[config.mk]
export PLATFORM = asap7
export DESIGN_NAME = seq_detect_sched
export DESIGN_NICKNAME = d
export VERILOG_FILES = /design/src/rtl/seq_detect_sched.sv
export SDC_FILE = /design/constraint.sdc
export NUM_CORES = 1
export LEC_CHECK = 0
export CAP_MARGIN = 10
export CORE_ASPECT_RATIO = 1.1
export CORE_UTILIZATION = 46
export CORNER = WC
export DETAILED_ROUTE_END_ITERATION = 10
export DONT_BUFFER_PORTS = 1
export PLACE_DENSITY_LB_ADDON = 0.3
export SETUP_SLACK_MARGIN = 10.0
export SYNTH_ARGS = -nofsm -noshare
export SYNTH_HDL_FRONTEND = slang
export SYNTH_SLANG_ARGS = --single-unit
[constraint.sdc]
# times in ps, capacitances in fF
create_clock -name clk -period 1315 [get_ports clk]
set_input_delay 131.5 -clock clk [delete_from_list [all_inputs] [get_ports clk]]
set_output_delay 131.5 -clock clk [all_outputs]
set_load 2 [all_outputs]
[src/rtl/seq_detect_sched.sv]
// seq_detect_sched: round-robin front end that time-shares one external
// 01110 sequence detector between two requesters. Each granted word is
// streamed MSB-first as {A,B} pairs. Detector hits are counted with
// saturation, and the count is returned with the owner's id.
module seq_detect_sched #(
  parameter int WORD_WIDTH = 16,
  parameter int CNT_WIDTH  = 4
) (
  input  logic                  clk,
  input  logic                  clr,
  input  logic                  req0_valid,
  input  logic [WORD_WIDTH-1:0] req0_data,
  output logic                  req0_ready,
  input  logic                  req1_valid,
  input  logic [WORD_WIDTH-1:0] req1_data,
  output logic                  req1_ready,
  output logic                  det_clr,
  output logic                  det_a,
  output logic                  det_b,
  input  logic                  det_z,
  output logic                  done_valid,
  output logic                  done_id,
  output logic [CNT_WIDTH-1:0]  done_count,
  input  logic                  done_ready
);

  localparam int N  = WORD_WIDTH / 2;
  localparam int PW = (N > 1) ? $clog2(N) : 1;

  typedef enum logic [2:0] {IDLE, CLEAR, SHIFT, DRAIN, DONE} state_t;

  state_t                state_q, state_d;
  logic                  prio_q;    // 0: req0 wins a tie, 1: req1 wins a tie
  logic [WORD_WIDTH-1:0] sr_q;
  logic                  id_q;
  logic [CNT_WIDTH-1:0]  cnt_q;
  logic [PW-1:0]         pair_q;    // SHIFT cycle index, 0-based
  logic                  grant0, grant1, hs, last_pair, sat;

  // Round-robin grant; ready depends combinationally on valid and the pointer
  always_comb begin
    grant0 = req0_valid && (!req1_valid || !prio_q);
    grant1 = req1_valid && (!req0_valid ||  prio_q);
  end

  assign req0_ready = !clr && (state_q == IDLE) && grant0;
  assign req1_ready = !clr && (state_q == IDLE) && grant1;
  assign hs         = req0_ready || req1_ready;
  assign last_pair  = (pair_q == PW'(N - 1));
  assign sat        = &cnt_q;
  assign done_id    = id_q;
  assign done_count = cnt_q;

  // Next-state logic
  always_comb begin
    state_d = state_q;
    case (state_q)
      IDLE:    if (hs) state_d = CLEAR;
      CLEAR:   state_d = SHIFT;
      SHIFT:   if (last_pair) state_d = DRAIN;
      DRAIN:   state_d = DONE;
      DONE:    if (done_ready) state_d = IDLE;
      default: state_d = IDLE;
    endcase
  end

  // State, arbitration pointer and registered status outputs
  always_ff @(posedge clk or posedge clr) begin
    if (clr) begin
      state_q    <= IDLE;
      prio_q     <= 1'b0;
      det_clr    <= 1'b0;
      done_valid <= 1'b0;
    end else begin
      state_q    <= state_d;
      det_clr    <= (state_d != CLEAR);
      done_valid <= (state_d == DONE);
      if (state_q == DONE && done_ready) prio_q <= ~id_q;
    end
  end

  // Job datapath: capture, pair streaming and saturating hit count.
  // The pair driven during SHIFT cycle k is loaded at the edge ending the
  // previous cycle, so CLEAR preloads pair 1 and the last SHIFT cycle idles
  // the detector inputs.
  always_ff @(posedge clk or posedge clr) begin
    if (clr) begin
      sr_q   <= '0;
      id_q   <= 1'b0;
      cnt_q  <= '0;
      pair_q <= '0;
      det_a  <= 1'b0;
      det_b  <= 1'b0;
    end else begin
      det_a <= 1'b0;
      det_b <= 1'b0;
      case (state_q)
        IDLE: begin
          if (hs) begin
            sr_q  <= req1_ready ? req1_data : req0_data;
            id_q  <= req1_ready;
            cnt_q <= '0;
          end
        end
        CLEAR: begin
          pair_q <= '0;
          det_a  <= sr_q[WORD_WIDTH-1];
          det_b  <= sr_q[WORD_WIDTH-2];
          sr_q   <= sr_q << 2;
        end
        SHIFT: begin
          pair_q <= pair_q + PW'(1);
          if (!last_pair) begin
            det_a <= sr_q[WORD_WIDTH-1];
            det_b <= sr_q[WORD_WIDTH-2];
            sr_q  <= sr_q << 2;
          end
          // z seen in SHIFT cycle 1 reflects the cleared detector only
          if (pair_q != '0 && det_z && !sat) cnt_q <= cnt_q + CNT_WIDTH'(1);
        end
        DRAIN: begin
          // catches a match completed by the final pair
          if (det_z && !sat) cnt_q <= cnt_q + CNT_WIDTH'(1);
        end
        default: ;
      endcase
    end
  end

endmodule

[asap7_excerpts/config.mk]
# From asap7/config.mk (excerpt)
# A value set with ?= is a default, which the design's own settings replace.
export DONT_USE_CELLS          = *x1p*_ASAP7* *xp*_ASAP7*
export DONT_USE_CELLS          += SDF* ICG*
export PLACE_DENSITY ?= 0.60
export MIN_ROUTING_LAYER       ?= M2
export MIN_CLK_ROUTING_LAYER   ?= M4
export MAX_ROUTING_LAYER       ?= M7
[asap7_excerpts/tech.lef]
# From asap7/lef/asap7_tech_1x_201209.lef (excerpt)
LAYER M1
  TYPE ROUTING ;
  DIRECTION VERTICAL ;
  PITCH 0.036 ;
  WIDTH 0.018 ;
END M1
LAYER M2
  TYPE ROUTING ;
  DIRECTION HORIZONTAL ;
  WIDTH 0.018 ;
  PITCH 0.045 0.036 ;
END M2
LAYER M3
  TYPE ROUTING ;
  DIRECTION VERTICAL ;
  PITCH 0.036 ;
  WIDTH 0.018 ;
END M3
LAYER M4
  TYPE ROUTING ;
  DIRECTION HORIZONTAL ;
  PITCH 0.048 ;
  WIDTH 0.024 ;
END M4
LAYER M5
  TYPE ROUTING ;
  DIRECTION VERTICAL ;
  PITCH 0.048 ;
  WIDTH 0.024 ;
END M5
LAYER M6
  TYPE ROUTING ;
  DIRECTION HORIZONTAL ;
  PITCH 0.064 ;
  WIDTH 0.032 ;
END M6
LAYER M7
  TYPE ROUTING ;
  DIRECTION VERTICAL ;
  PITCH 0.064 ;
  WIDTH 0.032 ;
  TYPE ROUTING ;
  DIRECTION VERTICAL ;
END M7
# From asap7/lef/asap7sc7p5t_28_R_1x_220121a.lef (excerpt)
SITE asap7sc7p5t
  CLASS CORE ;
  SIZE 0.054 BY 0.270 ;
END asap7sc7p5t
[asap7_excerpts/setRC.tcl]
# From asap7/setRC.tcl (excerpt)
# Resistance in kohm and capacitance in fF, per um of wire. Final timing uses extracted values instead.
set_layer_rc -layer M2 -resistance 4.62311E-02 -capacitance 1.84542E-01
set_layer_rc -layer M3 -resistance 3.63251E-02 -capacitance 1.53955E-01
set_layer_rc -layer M4 -resistance 2.03083E-02 -capacitance 1.89434E-01
set_layer_rc -layer M5 -resistance 1.93005E-02 -capacitance 1.71593E-01
set_layer_rc -layer M6 -resistance 1.18619E-02 -capacitance 1.76146E-01
set_layer_rc -layer M7 -resistance 1.25311E-02 -capacitance 1.47030E-01
set_wire_rc -signal -resistance 3.23151E-02 -capacitance 1.73323E-01
set_wire_rc -clock -resistance 5.13971E-02 -capacitance 1.44549E-01
[asap7_excerpts/cells.lib]
/* An excerpt, not the whole library; the values are those that the flow read. It holds, for a
   selection of cell families, the type with the most instances after synthesis. Some cells of the
   worst setup path after synthesis are included. Delay tables are given for some arcs of that path,
   cut to the rows and columns near its slews and loads. The other tables are samples, cut to their
   first index points. All files have the units and conditions of the first. Other cells, attributes
   and tables are omitted. */
/* asap7/lib/NLDM/asap7sc7p5t_AO_RVT_SS_nldm_211120.lib.gz */
library (asap7sc7p5t_AO_RVT_SS_nldm_211120) {
  delay_model : table_lookup;
  capacitive_load_unit (1,ff);
  leakage_power_unit : "1pW";
  time_unit : "1ps";
  voltage_unit : "1V";
  input_threshold_pct_fall : 50;
  input_threshold_pct_rise : 50;
  nom_temperature : 100;
  nom_voltage : 0.63;
  output_threshold_pct_fall : 50;
  output_threshold_pct_rise : 50;
  slew_lower_threshold_pct_fall : 10;
  slew_lower_threshold_pct_rise : 10;
  slew_upper_threshold_pct_fall : 90;
  slew_upper_threshold_pct_rise : 90;
  operating_conditions (PVT_0P63V_100C) {
    process : 1;
    temperature : 100;
    voltage : 0.63;
  }
  lu_table_template (delay_template_7x7_x1) {
    variable_1 : input_net_transition;
    variable_2 : total_output_net_capacitance;
  }
  power_lut_template (power_template_7x7_x1) {
    variable_1 : input_transition_time;
    variable_2 : total_output_net_capacitance;
  }
  cell (AO21x1_ASAP7_75t_R) {
    area : 0.08748;
    leakage_power () {
      value : 1595.57;
    }
    pin (Y) {
      direction : output;
      function : "(A1 * A2) + (B)";
      timing () {
        related_pin : "A2";
        timing_sense : positive_unate;
        timing_type : combinational;
        cell_rise (delay_template_7x7_x1) {
          index_1 ("10, 20, 40");
          index_2 ("0.72, 1.44");
          values ( \
            "25.9485, 31.1672", \
            "29.2245, 34.4322", \
            "34.8006, 40.0565" \
          );
        }
      }
      internal_power () {
        related_pin : "B";
        when : "(!A1 * !A2)";
        rise_power (power_template_7x7_x1) {
          index_1 ("5, 10");
          index_2 ("0.72, 1.44");
          values ( \
            "0.0825674, 0.085276", \
            "0.0801757, 0.0829891" \
          );
        }
      }
    }
    pin (A1) {
      direction : input;
      capacitance : 0.514506;
    }
    pin (A2) {
      direction : input;
      capacitance : 0.528252;
    }
    pin (B) {
      direction : input;
      capacitance : 0.529141;
    }
  }
}
/* asap7/lib/NLDM/asap7sc7p5t_INVBUF_RVT_SS_nldm_220122.lib.gz */
library (asap7sc7p5t_INVBUF_RVT_SS_nldm_211120) {
  lu_table_template (delay_template_7x7_x1) {
    variable_1 : input_net_transition;
    variable_2 : total_output_net_capacitance;
  }
  cell (BUFx12f_ASAP7_75t_R) {
    area : 0.26244;
    pin (Y) {
      direction : output;
      function : "A";
      timing () {
        related_pin : "A";
        timing_sense : positive_unate;
        timing_type : combinational;
        cell_rise (delay_template_7x7_x1) {
          index_1 ("20, 40, 80");
          index_2 ("5.76, 11.52");
          values ( \
            "26.4584, 30.3715", \
            "32.95, 36.8993", \
            "42.113, 46.1799" \
          );
        }
      }
    }
    pin (A) {
      direction : input;
      capacitance : 2.17579;
    }
  }
  cell (INVx1_ASAP7_75t_R) {
    area : 0.04374;
    leakage_power () {
      value : 707.158;
    }
    pin (Y) {
      direction : output;
      function : "!A";
    }
    pin (A) {
      direction : input;
      capacitance : 0.578766;
    }
  }
  cell (INVx4_ASAP7_75t_R) {
    area : 0.08748;
    pin (Y) {
      direction : output;
      function : "!A";
      timing () {
        related_pin : "A";
        timing_sense : negative_unate;
        timing_type : combinational;
        cell_rise (delay_template_7x7_x1) {
          index_1 ("40, 80");
          index_2 ("5.76, 11.52, 23.04");
          values ( \
            "26.0585, 36.3191, 54.8211", \
            "34.9555, 49.2317, 70.1159" \
          );
        }
      }
    }
    pin (A) {
      direction : input;
      capacitance : 2.17094;
    }
  }
}
/* asap7/lib/NLDM/asap7sc7p5t_SEQ_RVT_SS_nldm_220123.lib */
library (asap7sc7p5t_SEQ_RVT_SS_nldm_220123) {
  power_lut_template (passive_power_template_7x1) {
    variable_1 : input_transition_time;
  }
  cell (DFFASRHQNx1_ASAP7_75t_R) {
    area : 0.37908;
    leakage_power () {
      value : 4004.39;
    }
    pin (QN) {
      direction : output;
      function : "IQN";
    }
    pin (CLK) {
      direction : input;
      capacitance : 0.433982;
      internal_power () {
        when : "(!D * !RESETN * !SETN * !QN)";
        rise_power (passive_power_template_7x1) {
          index_1 ("5, 10, 20");
          values ( \
            "0.212268, 0.210696, 0.208206" \
          );
        }
      }
    }
    pin (D) {
      direction : input;
      capacitance : 0.527811;
    }
    pin (RESETN) {
      direction : input;
      capacitance : 0.704025;
    }
    pin (SETN) {
      direction : input;
      capacitance : 1.02641;
    }
    ff (IQN,IQNN) {
      clear : "!SETN";
      clocked_on : "CLK";
      next_state : "!D";
      preset : "!RESETN";
    }
  }
}
/* asap7/lib/NLDM/asap7sc7p5t_SIMPLE_RVT_SS_nldm_211120.lib.gz */
library (asap7sc7p5t_SIMPLE_RVT_SS_nldm_211120) {
  lu_table_template (delay_template_7x7_x1) {
    variable_1 : input_net_transition;
    variable_2 : total_output_net_capacitance;
  }
  cell (AND3x2_ASAP7_75t_R) {
    area : 0.10206;
    pin (Y) {
      direction : output;
      function : "(A * B * C)";
      timing () {
        related_pin : "B";
        timing_sense : positive_unate;
        timing_type : combinational;
        cell_rise (delay_template_7x7_x1) {
          index_1 ("160, 320");
          index_2 ("1.44, 2.88, 5.76");
          values ( \
            "71.7569, 78.7302, 90.0931", \
            "91.465, 99.0156, 110.97" \
          );
        }
      }
    }
    pin (A) {
      direction : input;
      capacitance : 0.548068;
    }
    pin (B) {
      direction : input;
      capacitance : 0.509482;
    }
    pin (C) {
      direction : input;
      capacitance : 0.542222;
    }
  }
}
# Word-level counts from Yosys, hierarchy flattened
# Index checks and enable logic that the tools add are counted.
# totals
regBits	32
latchBits	0
n_memories	0
ram_bits	0
wordCells	67
out_inout_bits	11
input_bits	38
romBits	0
# op_classes
add_sub_neg	2
n_eq_ne	11
mux	17
shift	0
magnitude_cmp	0
n_div	0
n_reduce_logical	26
multipliers	0
n_bitwise	1
# ops
cell	n
2-to-1 mux 16 bit	3
case mux 16 bit (3 select lines)	1
case mux 3 bit (5 select lines)	1
2-to-1 mux 4 bit	3
case mux 4 bit (3 select lines)	1
equality test 3 bit, second input constant	3
logical AND 1 bit	9
2-to-1 mux 3 bit	3
nonzero test 3 bit	3
!= test 2 bit, second input constant	4
AND reduction 4 bit	2
equality test 3 x 2 -> 1 bit, second input constant	2
case mux 3 bit (2 select lines)	1
zero test 1 bit	5
adder 4 x 1 -> 4 bit, second input constant	1
case mux 1 bit (2 select lines)	2
adder 3 x 1 -> 3 bit, second input constant	1
equality test 3 x 1 -> 1 bit, second input constant	1
zero test 3 bit	1
logical OR 1 bit	3
!= test 3 x 1 -> 1 bit, second input constant	1
AND reduction 3 bit	1
2-to-1 mux 1 bit	2
AND reduction 2 bit	1
other kinds (2)	2

# Logic depth before layout (Yosys ltp)
# depth
ltp_word	8
depth_mapped	10
depth_no_buf	7

# Worst setup path after synthesis
# No wires, ideal clock.
# synth_timing
path_kind	input to register
from	in clr
to	reg sr_q[7]
cell_stages	9
arrival_time_ps	581.8
setup_ps	33.0
required_time_ps	1282.0
slack_ps	700.3
path_buffers	2
cell_sequence	INVx1 -> AND3x2 -> NAND3x2 -> INVx4 -> BUFx12f -> AO21x1 -> AO21x1 -> AO32x1 -> BUFx3
# synth_between
elab_chain_cells	6
elab_cells_between_ends	10
classes_between	eq/ne (1); mux (3); reduce/logical (6)
# synth_rtl
element	line_no	source
from (decl)	10	input logic clr,
zero test 1 bit (no line) (*)	--	
logical AND 1 bit (*) (2 in series)	47	assign req1_ready = !clr && (state_q == IDLE) && grant1;
via req1_ready	16	output logic req1_ready,
2-to-1 mux 16 bit or logical OR 1 bit (tied branches)	100, 48	
2-to-1 mux 16 bit or != test 2 bit (tied branches)	--	
case mux 16 bit (3 select lines) or AND reduction 3 bit (tied branches)	--	
to (signal assigned)	100	sr_q <= req1_ready ? req1_data : req0_data;
to (signal assigned)	109	sr_q <= sr_q << 2;
to (signal assigned)	116	sr_q <= sr_q << 2;
to (decl)	34	logic [WORD_WIDTH-1:0] sr_q;
# Mark *: on every way through the listed nets, which the timed path passes. The rest lies on a longest branch. The select of a mux whose other input is x is not followed.
# A chain may end at the register's enable or synchronous reset.

# Final worst setup path
# layout_timing
from	reg state_q[1]
to	out req1_ready
# layout_between
elab_chain_cells	3
# layout_rtl
element	line_no	source
from (decl)	32	state_t state_q, state_d;
from (signal assigned)	75	state_q <= state_d;
zero test 3 bit	47	
logical AND 1 bit (2 in series)	47	
to (decl)	16	
# No other way between the ends.

# The excerpt's cells in the synthesized netlist
# synth_cells_by_type
cell_type	n	total_area_um2
AO21x1	38	3.324
INVx1	32	1.400
DFFASRHQNx1	31	11.751
BUFx12f	1	0.262
AND3x2	1	0.102
INVx4	1	0.087
types not in the excerpt (24)	113	11.577
all cells	217	28.504

# Worst setup path after synthesis, arc by arc
# No wires, ideal clock.
# synth_path_start
path_kind	input to register
input_arrival_ps	131.5
# synth_path_arcs
cell_type	pins	edges	in_slew_ps	output_load_fF	cell_delay_ps
INVx1	A->Y	fall->rise	0.0	22.85	149.7
AND3x2	B->Y	rise->rise	325.8	3.70	103.2
NAND3x2	B->Y	rise->fall	46.0	6.37	33.6
INVx4	A->Y	fall->rise	41.0	5.80	26.4
BUFx12f	A->Y	rise->rise	31.0	6.75	30.7
AO21x1	A2->Y	rise->rise	15.7	0.53	26.4
AO21x1	B->Y	rise->rise	14.7	0.46	21.4
AO32x1	A1->Y	rise->rise	14.9	0.59	34.2
BUFx3	A->Y	rise->rise	19.9	0.53	24.7
# synth_path_end
arrival_time_ps	581.8
required_time_ps	1282.0
slack_ps	700.3

==> results.py <==
metrics = {
    "die": {
        "die-area_um2": 97.5,
        "die_y_um": 10.3,
        "die_x_um": 9.51,
        "rows": 30,
        "core_area_um2": 60.4,
        "io_pins": 49,
        "initial_utilization_pct": 47.2,
    },
    "clock_network": {
        "clk_latency_ps": 74,
        "cts_buffers": 5,
        "ctsLongestPathBuffers": 2,
        "root_buffer": "BUFx2",
        "cts_setup_buffers": 0,
        "cts_htree_levels": 2,
        "clkTransAtPathRegs_ps": 46,
        "cts_resized": 0,
        "cts_num_sinks": 31,
        "cts_tree": "built",
        "postCtsHoldBufs": 0,
    },
    "sta": {
        "period_needed_ps": 591,
        "timing.fmax_ghz": 1.69,
        "hold_slack_ps": 31.5,
        "tns_ps": 0,
        "finalSetupViolCount": 0,
        "clock_skew_ps": 7.36,
        "slew-limit-headroom_pct": 19.1,
        "hold_violations": 0,
        "final.period_utilization_pct": 44.9,
        "rsz0062_at_grt": "false",
        "slew_violations": 0,
        "worst_pin_slew_ps": 259,
    },
    "cells_and_area": {
        "final_area_um2": 29.7,
        "final-seq-area_um2": 11.8,
        "drive_gt1_share_pct": 12.9,
        "syn_to_final_growth_pct": 4.04,
        "n_antenna_cell": 0,
        "fin_cells": 285,
        "multi_input_area_um2": 12.4,
        "finalNetCount": 263,
        "utilization_pct": 49.1,
        "n_fill_cell": 328,
    },
    "global_route": {
        "grt_max_degree": 31,
        "grt_pass1_wl_um": 796,
        "grt_pass1_vias": 1820,
        "use_m4_pct": 3.23,
        "grtUsageTotal_pct": 6.43,
        "grt.busiest_layer": "M3",
        "use_m3_pct": 13.0,
        "overflow": 0,
        "grt_use_m2_pct": 12.9,
    },
    "synthesis": {
        "ys_ff_latch": 31,
        "ys.flop_type": "DFFASRHQNx1",
        "synthDistinctLibCells": 30,
        "synthTopCellsByCount": "AO21x1 (38), INVx1 (32), DFFASRHQNx1 (31)",
        "synth_top_area_share_pct": 41.2,
        "ys_seq_area_share_pct": 41.2,
        "netlist_top_cells_area": "DFFASRHQNx1 (41%), AO21x1 (12%), AOI21x1 (7.8%)",
        "synth_top_area_cell": "DFFASRHQNx1",
        "synthArstFlopShare_pct": 100,
        "synth.most_common_cell": "AO21x1",
        "avgSynthCellArea_um2": 0.131,
        "synthCells": 217,
        "yosysWarnings": 1,
        "syn_area_um2": 28.5,
    },
    "worst_setup_path": {
        "crit_path_start_kind": "register",
        "crit_arrival_ps": 459,
        "cp_max_fo": 18,
        "crit_slowest_cell": "DFFASRHQNx1",
        "cpLargestDelayFamily": "simple AND/OR/NAND/NOR gates",
        "cp_num_buf_inv": 1,
        "crit_chain": "AND2x4 > AND3x2 > NAND3x2 > INVx4",
        "path_class": "register to output port",
        "worst_path_largest_cell_delay_ps": 158,
        "required_ps": 1184,
        "endpoint_kind": "output port",
    },
    "run_status": {
        "status": "complete, no violations",
    },
    "detailed_routing": {
        "drc": 0,
        "drtIter0Drc": 76,
        "vias": 1870,
        "via_per_inst": 6.56,
        "wire_per_inst_um": 1.70,
        "routed_wl_um": 484,
        "dr.pass1.iters": 3,
        "ant_nets": 0,
    },
    "power": {
        "ir_worst_vdd_mv": 1.16,
        "power_density_nw_per_um2": 4410,
        "p_leak_nw": 235,
    },
    "placed_design": {
        "portBuffers": 0,
        "dpl.cell_count": 278,
        "placed_cell_area_um2": 28.9,
        "hpwlAfterDp_um": 365,
        "gp_congestion": 0.517,
    },
    "hold_path": {
        "worstHoldPathType": "input pin to async pin",
    },
    "flow_run": {
        "cap_viol_max_count": 0,
    },
}
## cells in the final DEF (no fill, tap or decap), types with 5 or more instances in the layout
master and instances:
AND3x1 6, AO21x1 38, AO32x1 17, AOI21x1 19, BUFx2 6, DFFASRHQNx1 31
INVx1 31, NAND2x1 7, OA21x2 5, TIEHIx1 31
## registers in the layout, indices dropped and copies added (netlist names)
| register | cells |
|---|---|
| det_a | 1 |
| det_b | 1 |
| det_clr | 1 |
| done_count | 4 |
| done_id | 1 |
| done_valid | 1 |
| pair_q | 3 |
| prio_q | 1 |
| sr_q | 16 |
| state_q | 2 |
## power breakdown
group          total, mW  switching (mW)  leakage [nW]  internal (mW)
Combinational     0.0697          0.0343           153         0.0353
Sequential        0.0466          0.0104          69.9         0.0361
Clock             0.0145         0.00695          12.3        0.00751
## per-stage QoR
step	setup WS, ps	power [mW]
2_1_floorplan	700	0.130
3_3_place_gp	741	0.116
3_5_place_dp	736	0.117
4_1_cts	722	0.131
5_1_grt	702	0.136
6_report	724	0.131
## final timing paths
check / cells after the start / to / start / slack (ps)
worst max-delay path: 4 / req1_ready / state_q[1] / 724
max in group asynchronous: 2 / sr_q[1] / clr / 1150
worst max register to register: 5 / sr_q[1] / state_q[1] / 726
min in group clk: 2 / done_valid / done_ready / 73
worst min-delay path: 1 / pair_q[0] / clr / 31
worst min register to register: 2 / det_b / sr_q[14] / 87
## cell families (layout without fill, tap and decap cells)
logic type | after synthesis | count (layout) | share of synthesized area, %
compound gates | 84 | 84 | 30.4
buf+inv | 65 | 43 | 15.2
simple gates | 35 | 35 | 12.4
flops | 31 | 31 | 41.2
other cells | 1 | 31 | 0.153
xor+xnor | 1 | 1 | 0.563
## final cells by class
class / count / area share (%)
clock buffers: 7 / 2.51
inverters: 35 / 5.46
multi-input cells: 120 / 41.7
flip-flops and latches: 31 / 39.6
well taps: 60 / 5.90
tie cells: 31 / 4.57
repair buffers: 1 / 0.246
## layer usage
layer | wire length, um | share of wire (%)
M7 | 0 | 0
M2 | 176 | 36
M6 | 0 | 0
M3 | 238 | 49
M5 | 27 | 5.6
M4 | 42 | 8.7
No activity file was read; power rests on OpenSTA's default activity.
